`src/rtl/window_gen_3x3_pkg.sv`:
```
// Shared definitions for the 3x3 sliding-window generator and its consumers.
// Holds the pixel width default, the window tap count and the window element index.
package window_gen_3x3_pkg;

  localparam int PIX_WIDTH = 8;
  localparam int WIN_TAPS  = 3;

  // Flat index of window element (r,c); r=0 is the top row, c=2 the newest column.
  function automatic int idx(input int r, input int c);
    return WIN_TAPS * r + c;
  endfunction

endpackage

```
`src/rtl/window_gen_3x3_row_shift.sv`:
```
// One window row: a 3-deep WIDTH-bit shift register. Element 2 receives the
// newest tap, element 0 holds the oldest. Packed with element c at [c*WIDTH +: WIDTH].
module win_row_shift
  import window_gen_3x3_pkg::*;
#(
  parameter int WIDTH = PIX_WIDTH
) (
  input  logic                      clk,
  input  logic                      rst_n,
  input  logic                      en_i,
  input  logic [WIDTH-1:0]          tap_i,
  output logic [WIN_TAPS*WIDTH-1:0] row_o
);

  logic [WIN_TAPS*WIDTH-1:0] sh_q;

  // NOTE: sequential state uses non-blocking (<=) so every flop samples pre-edge values.
  always_ff @(posedge clk or negedge rst_n) begin
    if (!rst_n) begin
      sh_q <= '0;
    end else if (en_i) begin
      sh_q <= {tap_i, sh_q[WIN_TAPS*WIDTH-1:WIDTH]};
    end
  end

  assign row_o = sh_q;

endmodule

```
`src/rtl/window_gen_3x3.sv`:
```
// Sliding 3x3 window generator fed by two chained line buffers.
// Define WIN_STRIDE2_EN to emit only stride-2 windows (even column start, even row).
module window_gen_3x3
  import window_gen_3x3_pkg::*;
#(
  parameter int WIDTH      = PIX_WIDTH,
  parameter int IMG_WIDTH  = 482,
  parameter int IMG_HEIGHT = 482
) (
  input  logic                      clk,
  input  logic                      rst_n,
  input  logic [WIDTH-1:0]          din_top,
  input  logic [WIDTH-1:0]          din_mid,
  input  logic [WIDTH-1:0]          din_bot,
  input  logic                      valid_in,
  output logic [9*WIDTH-1:0]        win_out,
  output logic                      valid_out,
  output logic                      frame_done
);

  localparam int CW = $clog2(IMG_WIDTH);
  localparam int RW = $clog2(IMG_HEIGHT);
  localparam logic [CW-1:0] COL_LAST = CW'(IMG_WIDTH - 1);
  localparam logic [RW-1:0] ROW_LAST = RW'(IMG_HEIGHT - 3);

  logic [CW-1:0] col_q, col_d;
  logic [RW-1:0] row_q, row_d;
  logic          valid_q, valid_d;
  logic          frame_q, frame_d;
  logic          col_last, row_last, win_ok;

  logic [WIDTH-1:0]          taps [WIN_TAPS];
  logic [WIN_TAPS*WIDTH-1:0] rows [WIN_TAPS];

  assign taps[0] = din_top;
  assign taps[1] = din_mid;
  assign taps[2] = din_bot;

  for (genvar r = 0; r < WIN_TAPS; r++) begin : g_row
    win_row_shift #(.WIDTH(WIDTH)) u_row (
      .clk   (clk),
      .rst_n (rst_n),
      .en_i  (valid_in),
      .tap_i (taps[r]),
      .row_o (rows[r])
    );
    for (genvar c = 0; c < WIN_TAPS; c++) begin : g_col
      assign win_out[idx(r, c)*WIDTH +: WIDTH] = rows[r][c*WIDTH +: WIDTH];
    end
  end

  assign col_last = (col_q == COL_LAST);
  assign row_last = (row_q == ROW_LAST);

  // Columns 0 and 1 only prime the shift registers, so windows never span two rows.
`ifdef WIN_STRIDE2_EN
  assign win_ok = (col_q >= CW'(2)) && !col_q[0] && !row_q[0];
`else
  assign win_ok = (col_q >= CW'(2));
`endif

  always_comb begin
    col_d   = col_q;
    row_d   = row_q;
    valid_d = 1'b0;
    frame_d = 1'b0;
    if (valid_in) begin
      col_d   = col_last ? '0 : col_q + CW'(1);
      valid_d = win_ok;
      frame_d = col_last && row_last;
      if (col_last) begin
        row_d = row_last ? '0 : row_q + RW'(1);
      end
    end
  end

  always_ff @(posedge clk or negedge rst_n) begin
    if (!rst_n) begin
      col_q   <= '0;
      row_q   <= '0;
      valid_q <= 1'b0;
      frame_q <= 1'b0;
    end else begin
      col_q   <= col_d;
      row_q   <= row_d;
      valid_q <= valid_d;
      frame_q <= frame_d;
    end
  end

  assign valid_out  = valid_q;
  assign frame_done = frame_q;

endmodule

```
`config.mk`:
```
export PLATFORM = asap7
export DESIGN_NAME = window_gen_3x3
export DESIGN_NICKNAME = d
export VERILOG_FILES = /design/src/rtl/window_gen_3x3_pkg.sv /design/src/rtl/window_gen_3x3_row_shift.sv /design/src/rtl/window_gen_3x3.sv
export SDC_FILE = /design/constraint.sdc
export NUM_CORES = 1
export LEC_CHECK = 0
export BUFFER_PORTS_ARGS = -buffer_cell BUFx4_ASAP7_75t_R
export CAP_MARGIN = 20
export CORE_MARGIN = 2.5
export CORE_UTILIZATION = 55
export CORNER = BC
export DETAILED_ROUTE_END_ITERATION = 10
export PLACE_DENSITY = 0.81
export SYNTH_ARGS = -nofsm -noshare
export SYNTH_HDL_FRONTEND = slang
export SYNTH_SLANG_ARGS = --single-unit
```
`constraint.sdc`:
```
# times in ps, capacitances in fF
create_clock -name clk -period 250 [get_ports clk]
set_input_delay 75 -clock clk [delete_from_list [all_inputs] [get_ports clk]]
set_output_delay 75 -clock clk [all_outputs]
set_load 1 [all_outputs]
```
==> results.yml, run 1 <==
run_status:
  status: "finished, final reports clean"
yosys:
  synthTopCellsByArea: "DFFASRHQNx1 58%, OA21x2 8.7%, NAND2x1 7.3%, INVx1 5.8%, AO21x1 3.9%"
  yosys.area.top_type: "DFFASRHQNx1"
  synth_cells: 395
  avgSynthCellArea_um2: 0.152
  synthArstFlopShare: 1.00
  syn-cell-area_um2: 60.1
  synth-main-ff-cell: "DFFASRHQNx1"
  seq_area_frac_synth: 0.580
  synth.most_common_cell: "DFFASRHQNx1"
  ys_seq_elements: 92
  synth_cell_types: 27
  synthTopCellsByCount: "92 x DFFASRHQNx1, 80 x INVx1, 51 x OA21x2, 50 x NAND2x1, 27 x AO21x1"
  synth_top_area_share: 0.580
  yosys_warnings: 1
timing:
  worstMarginPinSlew_ps: 284
  grt_setup_unrepaired: "no"
  fmax_mhz: 4390
  finalCritPeriodShare: 0.910
  relSlewSlack: 0.112
  slew_violations: 0
  finalSetupTns_ps: 0
  hold_viol_final: 0
  skew_ps: 5.72
  fin_hold_ws_ps: 34.3
  period_minus_slack_ps: 228
  finalSetupViolCount: 0
clock_tree:
  clockBufferDepth: 2
  tritoncts: "built"
  h-tree-depth: 3
  post-cts-setup-buffer-count: 0
  cts_resized: 0
  worstSkewPairLatency_ps: 50
  cts-root-buf: "BUFx2"
  numCtsBuffers: 9
  cts.clk_slew.worst_paths_ps: 32
  hold_buffers: 0
  clock-sinks: 92
global_routing:
  grt_pass1_vias: 3592
  grt_start_max_net_pins: 122
  grt_usage: 0.0606
  grt_pass1_wl_mm: 1.88
  grt-ovfl-total: 0
worst_setup_path:
  endpoint_kind: "register"
  startpoint_type: "primary input"
  crit_required_ps: 296
  crit_type: "in -> reg"
  cp.arrival_ps: 273
  cp_max_fo: 121
route:
  wl_m2_um: 391
  wirelength_mm: 1.21
  drc: 0
  drt_iter0_drc: 103
  wl_per_cell_um: 1.83
  viasPerCell: 5.95
  wl_m3_um: 594
  wl_m4_um: 135
  dr.pass1.iters: 4
  vias: 3925
  postRouteAntennaNets: 0
power:
  power-per-cell-area_nw_per_um2: 17200
  p_leak_nw: 36.8
  vdd_ir_drop_max_mv: 6.27
placement:
  hpwlAfterDp_um: 932
  place.gp.congestion: 0.539
  numPortBuffers: 100
cells_and_area:
  area_delta_synth_final_pct: 27.9
  drive_gt1_frac: 0.369
  antennaDiodeCount: 0
  num-fill-cells: 536
  nets: 608
  register_area_um2: 34.9
  multi_input_area_um2: 20.0
min_path:
  hp-class: "in -> async"
floorplan:
  placementRows: 37
  die_y_um: 15.5
  die_w_um: 15.5
  ios: 101
  core_um2: 104
  start_util: 0.580
  dieArea_um2: 239
run:
  maxCapViolCount: 0
[layout by cell type (no fill, tap or decap), drive strengths merged]
cell         n
AND2        26
AND3         3
AND4         1
AND5         1
AO21        27
AO221        1
AOI22        1
BUF        117
DFFASRHQN   92
INV         84
NAND2       50
NOR2         3
NOR3         6
OA21        51
OA33         1
OAI21        1
OR2          4
OR3          4
OR4          9
OR5          2
TIEHI       92
XNOR2        1
XOR2         9
[power breakdown]
group	internal (mW)	switching [mW]
registers	0.563	0.0740
clock network	0.123	0.192
logic	0.216	0.151
[final timing paths]
| check | cells after the start | start | slack (ps) | endpoint |
|---|---|---|---|---|
| setup / recovery | 4 | valid_in | 22 | g_row[2].u_row.row_o[20] |
| hold / removal | 1 | rst_n | 34 | g_row[1].u_row.row_o[14] |
| setup reg to reg | 4 | row_q[0] | 48 | row_q[8] |
| hold reg to reg | 2 | g_row[2].u_row.row_o[10] | 45 | g_row[2].u_row.row_o[2] |
| max in group asynchronous | 2 | rst_n | 145 | row_q[0] |
| min in group clk | 2 | g_row[2].u_row.row_o[10] | 45 | g_row[2].u_row.row_o[2] |
[cells by family after synthesis]
logic type | synth area share
xor gates and xnor gates | 0.0267
AOI/OAI and AO/OA | 0.135
other | 0.000728
buffers and inverters | 0.0863
DFF | 0.580
and+or+nand+nor | 0.171
[critical path, stage by stage]
cell and delay [ps]:
BUFx4 17, BUFx6f 26, AND2x2 53, AO21x1 17
[state kept, by name (all words and copies together) (netlist names)]
| signal | cells |
|---|---|
| frame_done | 1 |
| row_q | 9 |
| g_row.u_row.row_o | 72 |
| valid_out | 1 |
| col_q | 9 |
[cell type report]
| type | instances | area share |
|---|---|---|
| clock buffers | 12 | 0.0161 |
| well taps | 74 | 0.0281 |
| clock inverters | 4 | 0.00455 |
| multi-input cells | 201 | 0.260 |
| repair buffers | 105 | 0.140 |
| tie cells | 92 | 0.0523 |
| flip-flops and latches | 92 | 0.453 |
| inverters | 80 | 0.0455 |
[through the flow]
step                      instances  area [um^2]  power, mW   util  setup WS [ps]
final                           660         76.9       1.32  0.743           22.4
after global routing            660         76.9       1.36  0.743           33.5
after CTS                       660         76.9       1.32  0.743           39.0
after detailed placement        644         75.3       1.02  0.727           19.4
after global placement          644         75.3       1.01  0.727           22.8
after floorplan                 486         64.1      0.884      -           47.7
[per-layer routing]
metal,vias up,share of wire,global-route usage
M6,0,0,0
M7,-,0,0
M5,2,0.069,0.0298
M2,2106,0.32,0.115
M3,239,0.49,0.122
M1,1496,-,-
M4,82,0.11,0.0304
Power figures use the tool's default switching activity.
==> run 2, diff against run 1 <==
==> constraint.sdc (replaced) <==
# times in ps, capacitances in fF
create_clock -name clk -period 250 [get_ports clk]
set_input_delay 25 -clock clk [delete_from_list [all_inputs] [get_ports clk]]
set_output_delay 25 -clock clk [all_outputs]
set_load 1 [all_outputs]
==> run 2 against run 1 <==
Routed wire length up 1.6%; clock-buffer cell count up 1; sequential power about the same; clock power down 3%; design area up 2.0%; clock skew down 1.7 ps; critical endpoint is now row_q[8]; largest cell class unchanged.
==> results.yml, run 2 (synthesis gave the netlist of run 1 again) <==
floorplan:
  die_w_um: 15.5
  placementRows: 37
  dieArea_um2: 239
  start_util: 0.580
  die_y_um: 15.5
  ios: 101
  core_um2: 104
timing:
  setup_ws_ps: 49.9
  finalSetupViolCount: 0
  period_minus_slack_ps: 200
  grt_setup_unrepaired: "no"
  finalSetupTns_ps: 0
  slew_violations: 0
  worstMarginPinSlew_ps: 311
  relSlewSlack: 0.0287
  skew_ps: 4.01
  finalCritPeriodShare: 0.800
  fmax_mhz: 5000
  hold_viol_final: 0
route:
  viasPerCell: 5.92
  postRouteAntennaNets: 0
  wl_per_cell_um: 1.79
  drc: 0
  vias: 4044
  wirelength_mm: 1.22
  drt_iter0_drc: 112
  dr.pass1.iters: 2
clock_tree:
  clock-sinks: 92
  cts_resized: 0
  numCtsBuffers: 9
  clockBufferDepth: 2
  worstSkewPairLatency_ps: 48
  h-tree-depth: 3
  tritoncts: "built"
  cts.clk_slew.worst_paths_ps: 31
  cts-root-buf: "BUFx2"
power:
  power-per-cell-area_nw_per_um2: 16800
  vdd_ir_drop_max_mv: 6.68
  power_mw: 1.32
  p_leak_nw: 37.6
run:
  maxCapViolCount: 0
worst_setup_path:
  cp.arrival_ps: 234
  startpoint_type: "register"
  cp-startpoint: "row_q[0]"
  crit_required_ps: 284
  endpoint: "row_q[8]"
  r2r_setup_slack_ps: 50
  r2r_end: "row_q[8]"
  endpoint_kind: "register"
  crit_type: "reg -> reg"
  cp_max_fo: 7
  reg2reg_depth: 4
  timing.rr.start: "row_q[0]"
global_routing:
  grt_start_max_net_pins: 122
  grt_usage: 0.0598
  grt_pass1_vias: 3616
  grt-ovfl-total: 0
  grt_pass1_wl_mm: 1.85
cells_and_area:
  final_common_cell: "BUFx4"
  antennaDiodeCount: 0
  largest_reg_flops: 72
  area_delta_synth_final_pct: 30.5
  nets: 631
  fin_cells: 683
  fin_util: 0.757
  final_cell_mix: "100 x BUFx4, 92 x DFFASRHQNx1, 92 x TIEHIx1"
  drive_gt1_frac: 0.392
min_path:
  hp-class: "in -> async"
placement:
  hpwlAfterDp_um: 906
  place.gp.congestion: 0.541
  place_ws_ps: 57.3
  numPortBuffers: 100
  place_inst: 642
run_status:
  status: "finished, final reports clean"
run 2: changes by cell type in the layout (fill, tap and decap cells not counted), sizes merged:
cell	before	now
BUF	117	141
INV	84	83
run 2: power by group:
group,switching (mW),leakage [nW],internal (mW),total [mW]
clock,0.181,1.11,0.123,0.305
combinational,0.155,25.6,0.223,0.378
sequential,0.0752,10.9,0.564,0.639
run 2: worst min-delay path by stage:
stage / end / slack (ps) / cells after the start
3_3_place_gp: row_q[8] / 45 / 1
6_report: g_row[1].u_row.row_o[22] / 2 / 2
3_5_place_dp: row_q[8] / 46 / 1
5_1_grt: g_row[1].u_row.row_o[22] / 7 / 2
4_1_cts: g_row[2].u_row.row_o[17] / 0.03 / 3
2_1_floorplan: col_q[0] / 8 / 0
run 2: layout make-up:
type	instances	area [um^2]
flip-flops and latches	92	34.9
fillers	525	25.1
multi-input cells	201	20.0
repair buffers	128	12.3
tie cells	92	4.02
inverters	80	3.50
well taps	74	2.16
clock buffers	13	1.31
clock inverters	3	0.219
run 2: critical path, stage by stage, from the launching register on:
cell         delay [ps]
DFFASRHQNx1          57
OR4x1                31
OR5x1                53
OR4x1                33
AOI22x1              11
run 2: per-stage QoR:
step	cell area, um^2	hold slack (ps)
5_1_grt	78.4	6.77
6_report	78.4	2.31
3_3_place_gp	75.1	44.9
2_1_floorplan	64.1	8.10
3_5_place_dp	75.1	45.9
4_1_cts	76.8	0.0321
run 2: repair_timing:
item                       in CTS  in global routing
hold endpoints to repair        2                 28
hold buffers                    2                 23
setup buffers                   0                  0
setup endpoints to repair       0                  0
run 2: per-layer routing:
metal  global-route usage  up-vias  wire (um)
M6                      0        0          0
M2                  0.115     2166        402
M1                      -     1542          -
M5                 0.0291        0         75
M4                 0.0290       79        129
M7                      0        -          0
M3                  0.120      257        616
==> run 3, diff against run 2 <==
Settings changed: CORE_UTILIZATION 55 to 50, PLACE_DENSITY 0.81 to 0.78.
Clock period 250 ps to 172 ps, I/O delays scaled along.
==> run 3 against run 2 <==
The flow now finishes with violations (setup timing); global-route usage is 0.054 points higher; total power increased by 58%; worst setup slack got worse by 52 ps; largest power group unchanged; clock-buffer cell count is 1 higher; clock power increased by 74%; register-to-register slack worse by 52 ps; clock skew decreased by 1.2 ps; fmax increased by 15%; hold slack better by 4.5 ps; highest routed layer unchanged; combinational power up 75%.
==> results.yml, run 3 (synthesis gave the netlist of run 1 again) <==
power:
  p_clk_frac: 0.255
  power_mw: 2.09
  power.internal_mw: 1.48
  p_leak_nw: 41.3
  share_comb_of_total_power: 0.317
  vdd_ir_drop_max_mv: 12.6
  p_switching_uw: 611
  power-per-cell-area_nw_per_um2: 25500
  swShare: 0.293
  p_seq_frac: 0.429
timing:
  relSlewSlack: 0.509
  grt_setup_unrepaired: "yes"
  setup_ws_ps: -2.44
  hold_viol_final: 0
  worstMarginPinSlew_ps: 157
  finalCritPeriodShare: 1.01
  skew_ps: 2.80
  slew_violations: 0
  fmax_mhz: 5730
  finalSetupViolCount: 3
  period_minus_slack_ps: 174
placement:
  place_ws_ps: -3.23
  hpwlAfterDp_um: 952
  place.gp.congestion: 0.523
  numPortBuffers: 100
worst_setup_path:
  cp_num_buf_inv: 1
  crit_required_ps: 207
  crit_type: "reg -> reg"
  cpPeakStageDelay_ps: 45
  cp.arrival_ps: 209
  critical-path-top-delay-family: "simple AND/OR/NAND/NOR gates"
  path_cells: "OR4x1, OR5x2, BUFx3, NOR3x1, OA21x2"
  endpoint_kind: "register"
  cp_slowest_cell: "DFFASRHQNx1"
  startpoint_type: "register"
  cp_max_fo: 7
global_routing:
  grt_start_max_net_pins: 122
  grt_usage: 0.0603
  grt_pass1_wl_mm: 2.02
  grt-ovfl-total: 0
  grt_pass1_vias: 3900
  m4_usage: 0.0248
  use_m3: 0.122
  gr-usage-m2: 0.121
  busiest_layer: "M3"
clock_tree:
  worstSkewPairLatency_ps: 47
  clock-sinks: 92
  tritoncts: "built"
  cts.clk_slew.worst_paths_ps: 20
  clockBufferDepth: 2
  numCtsBuffers: 9
  h-tree-depth: 3
  cts-root-buf: "BUFx4"
cells_and_area:
  antennaDiodeCount: 0
  nets: 656
  drive_gt1_frac: 0.420
  area_delta_synth_final_pct: 36.1
  fin_util: 0.712
  final_common_cell: "BUFx4"
  final_cell_mix: "109 x BUFx4, 92 x DFFASRHQNx1, 92 x TIEHIx1"
  largest_reg_flops: 72
floorplan:
  die_w_um: 16.0
  placementRows: 39
  dieArea_um2: 255
  ios: 101
  core_um2: 115
  die_y_um: 16.0
  start_util: 0.523
run_status:
  status: "complete, but fails checks"
  violations: "setup timing"
route:
  drc: 0
  drt_iter0_drc: 139
  postRouteAntennaNets: 0
  dr.pass1.iters: 4
  vias: 4146
  wl_per_cell_um: 1.77
  wirelength_mm: 1.26
  viasPerCell: 5.82
min_path:
  hp-class: "in -> async"
run:
  maxCapViolCount: 0
-- run 3: changes by cell type in the layout (fill, tap and decap cells not counted), sizes merged --
| cell | change |
|---|---|
| INV | -1 |
| BUF | +26 |
-- run 3: final timing paths --
| path | startpoint | endpoint | slack [ps] | cells past startpoint |
|---|---|---|---|---|
| setup / recovery | row_q[1] | row_q[6] | -2 | 5 |
| hold / removal | rst_n | g_row[1].u_row.row_o[16] | 7 | 4 |
| setup reg to reg | row_q[1] | row_q[6] | -2 | 5 |
| hold reg to reg | g_row[2].u_row.row_o[11] | g_row[2].u_row.row_o[3] | 45 | 2 |
| max in group asynchronous | rst_n | g_row[0].u_row.row_o[4] | 104 | 4 |
| min in group clk | din_mid[0] | g_row[1].u_row.row_o[16] | 8 | 4 |
-- run 3: through the flow --
stage / cells / area (um^2) / TNS [ps] / hold WS, ps
floorplan: 486 / 64.1 / -9.08 / 0.297
finish: 712 / 81.8 / -4.71 / 6.81
global route: 712 / 81.8 / -20.2 / 5.29
global placement: 666 / 77.5 / -1.53 / 35.7
detailed placement: 666 / 77.5 / -4.74 / 35.2
CTS: 710 / 81.5 / -4.30 / 6.28
-- run 3: worst register-to-register path: cells and delay by family (launching register included) --
family / cells / stage delay (ps)
compound gates: 1 / 17
buf+inv: 1 / 19
flops: 1 / 45
simple gates: 3 / 81
-- run 3: repair_timing --
action                     in CTS  in global routing
pin swaps                       1                  8
setup endpoints to repair       5                  7
resized for setup               1                  2
setup buffers                   1                  2
hold endpoints to repair       66                  0
hold buffers                   27                  0
-- run 3: power groups by stage --
stage,clock (mW),sequential (mW),combinational [mW]
6_report,0.532,0.895,0.661
2_1_floorplan,0,0.916,0.369
4_1_cts,0.539,0.896,0.664
3_5_place_dp,0,0.915,0.639
3_3_place_gp,0,0.912,0.633
5_1_grt,0.561,0.901,0.695
-- run 3: layer usage --
layer / share of wire / wire length, um
M3: 0.50 / 625
M7: 0 / 0
M5: 0.061 / 77
M4: 0.10 / 132
M2: 0.34 / 424
M6: 0 / 0
-- run 3: cell type report --
class / count / area, um^2
tie cells: 92 / 4.02
multi-input cells: 201 / 20.1
inverters: 80 / 3.50
clock buffers: 14 / 1.81
repair buffers: 153 / 15.1
fillers: 609 / 33.0
flip-flops and latches: 92 / 34.9
well taps: 78 / 2.27
clock inverters: 2 / 0.160
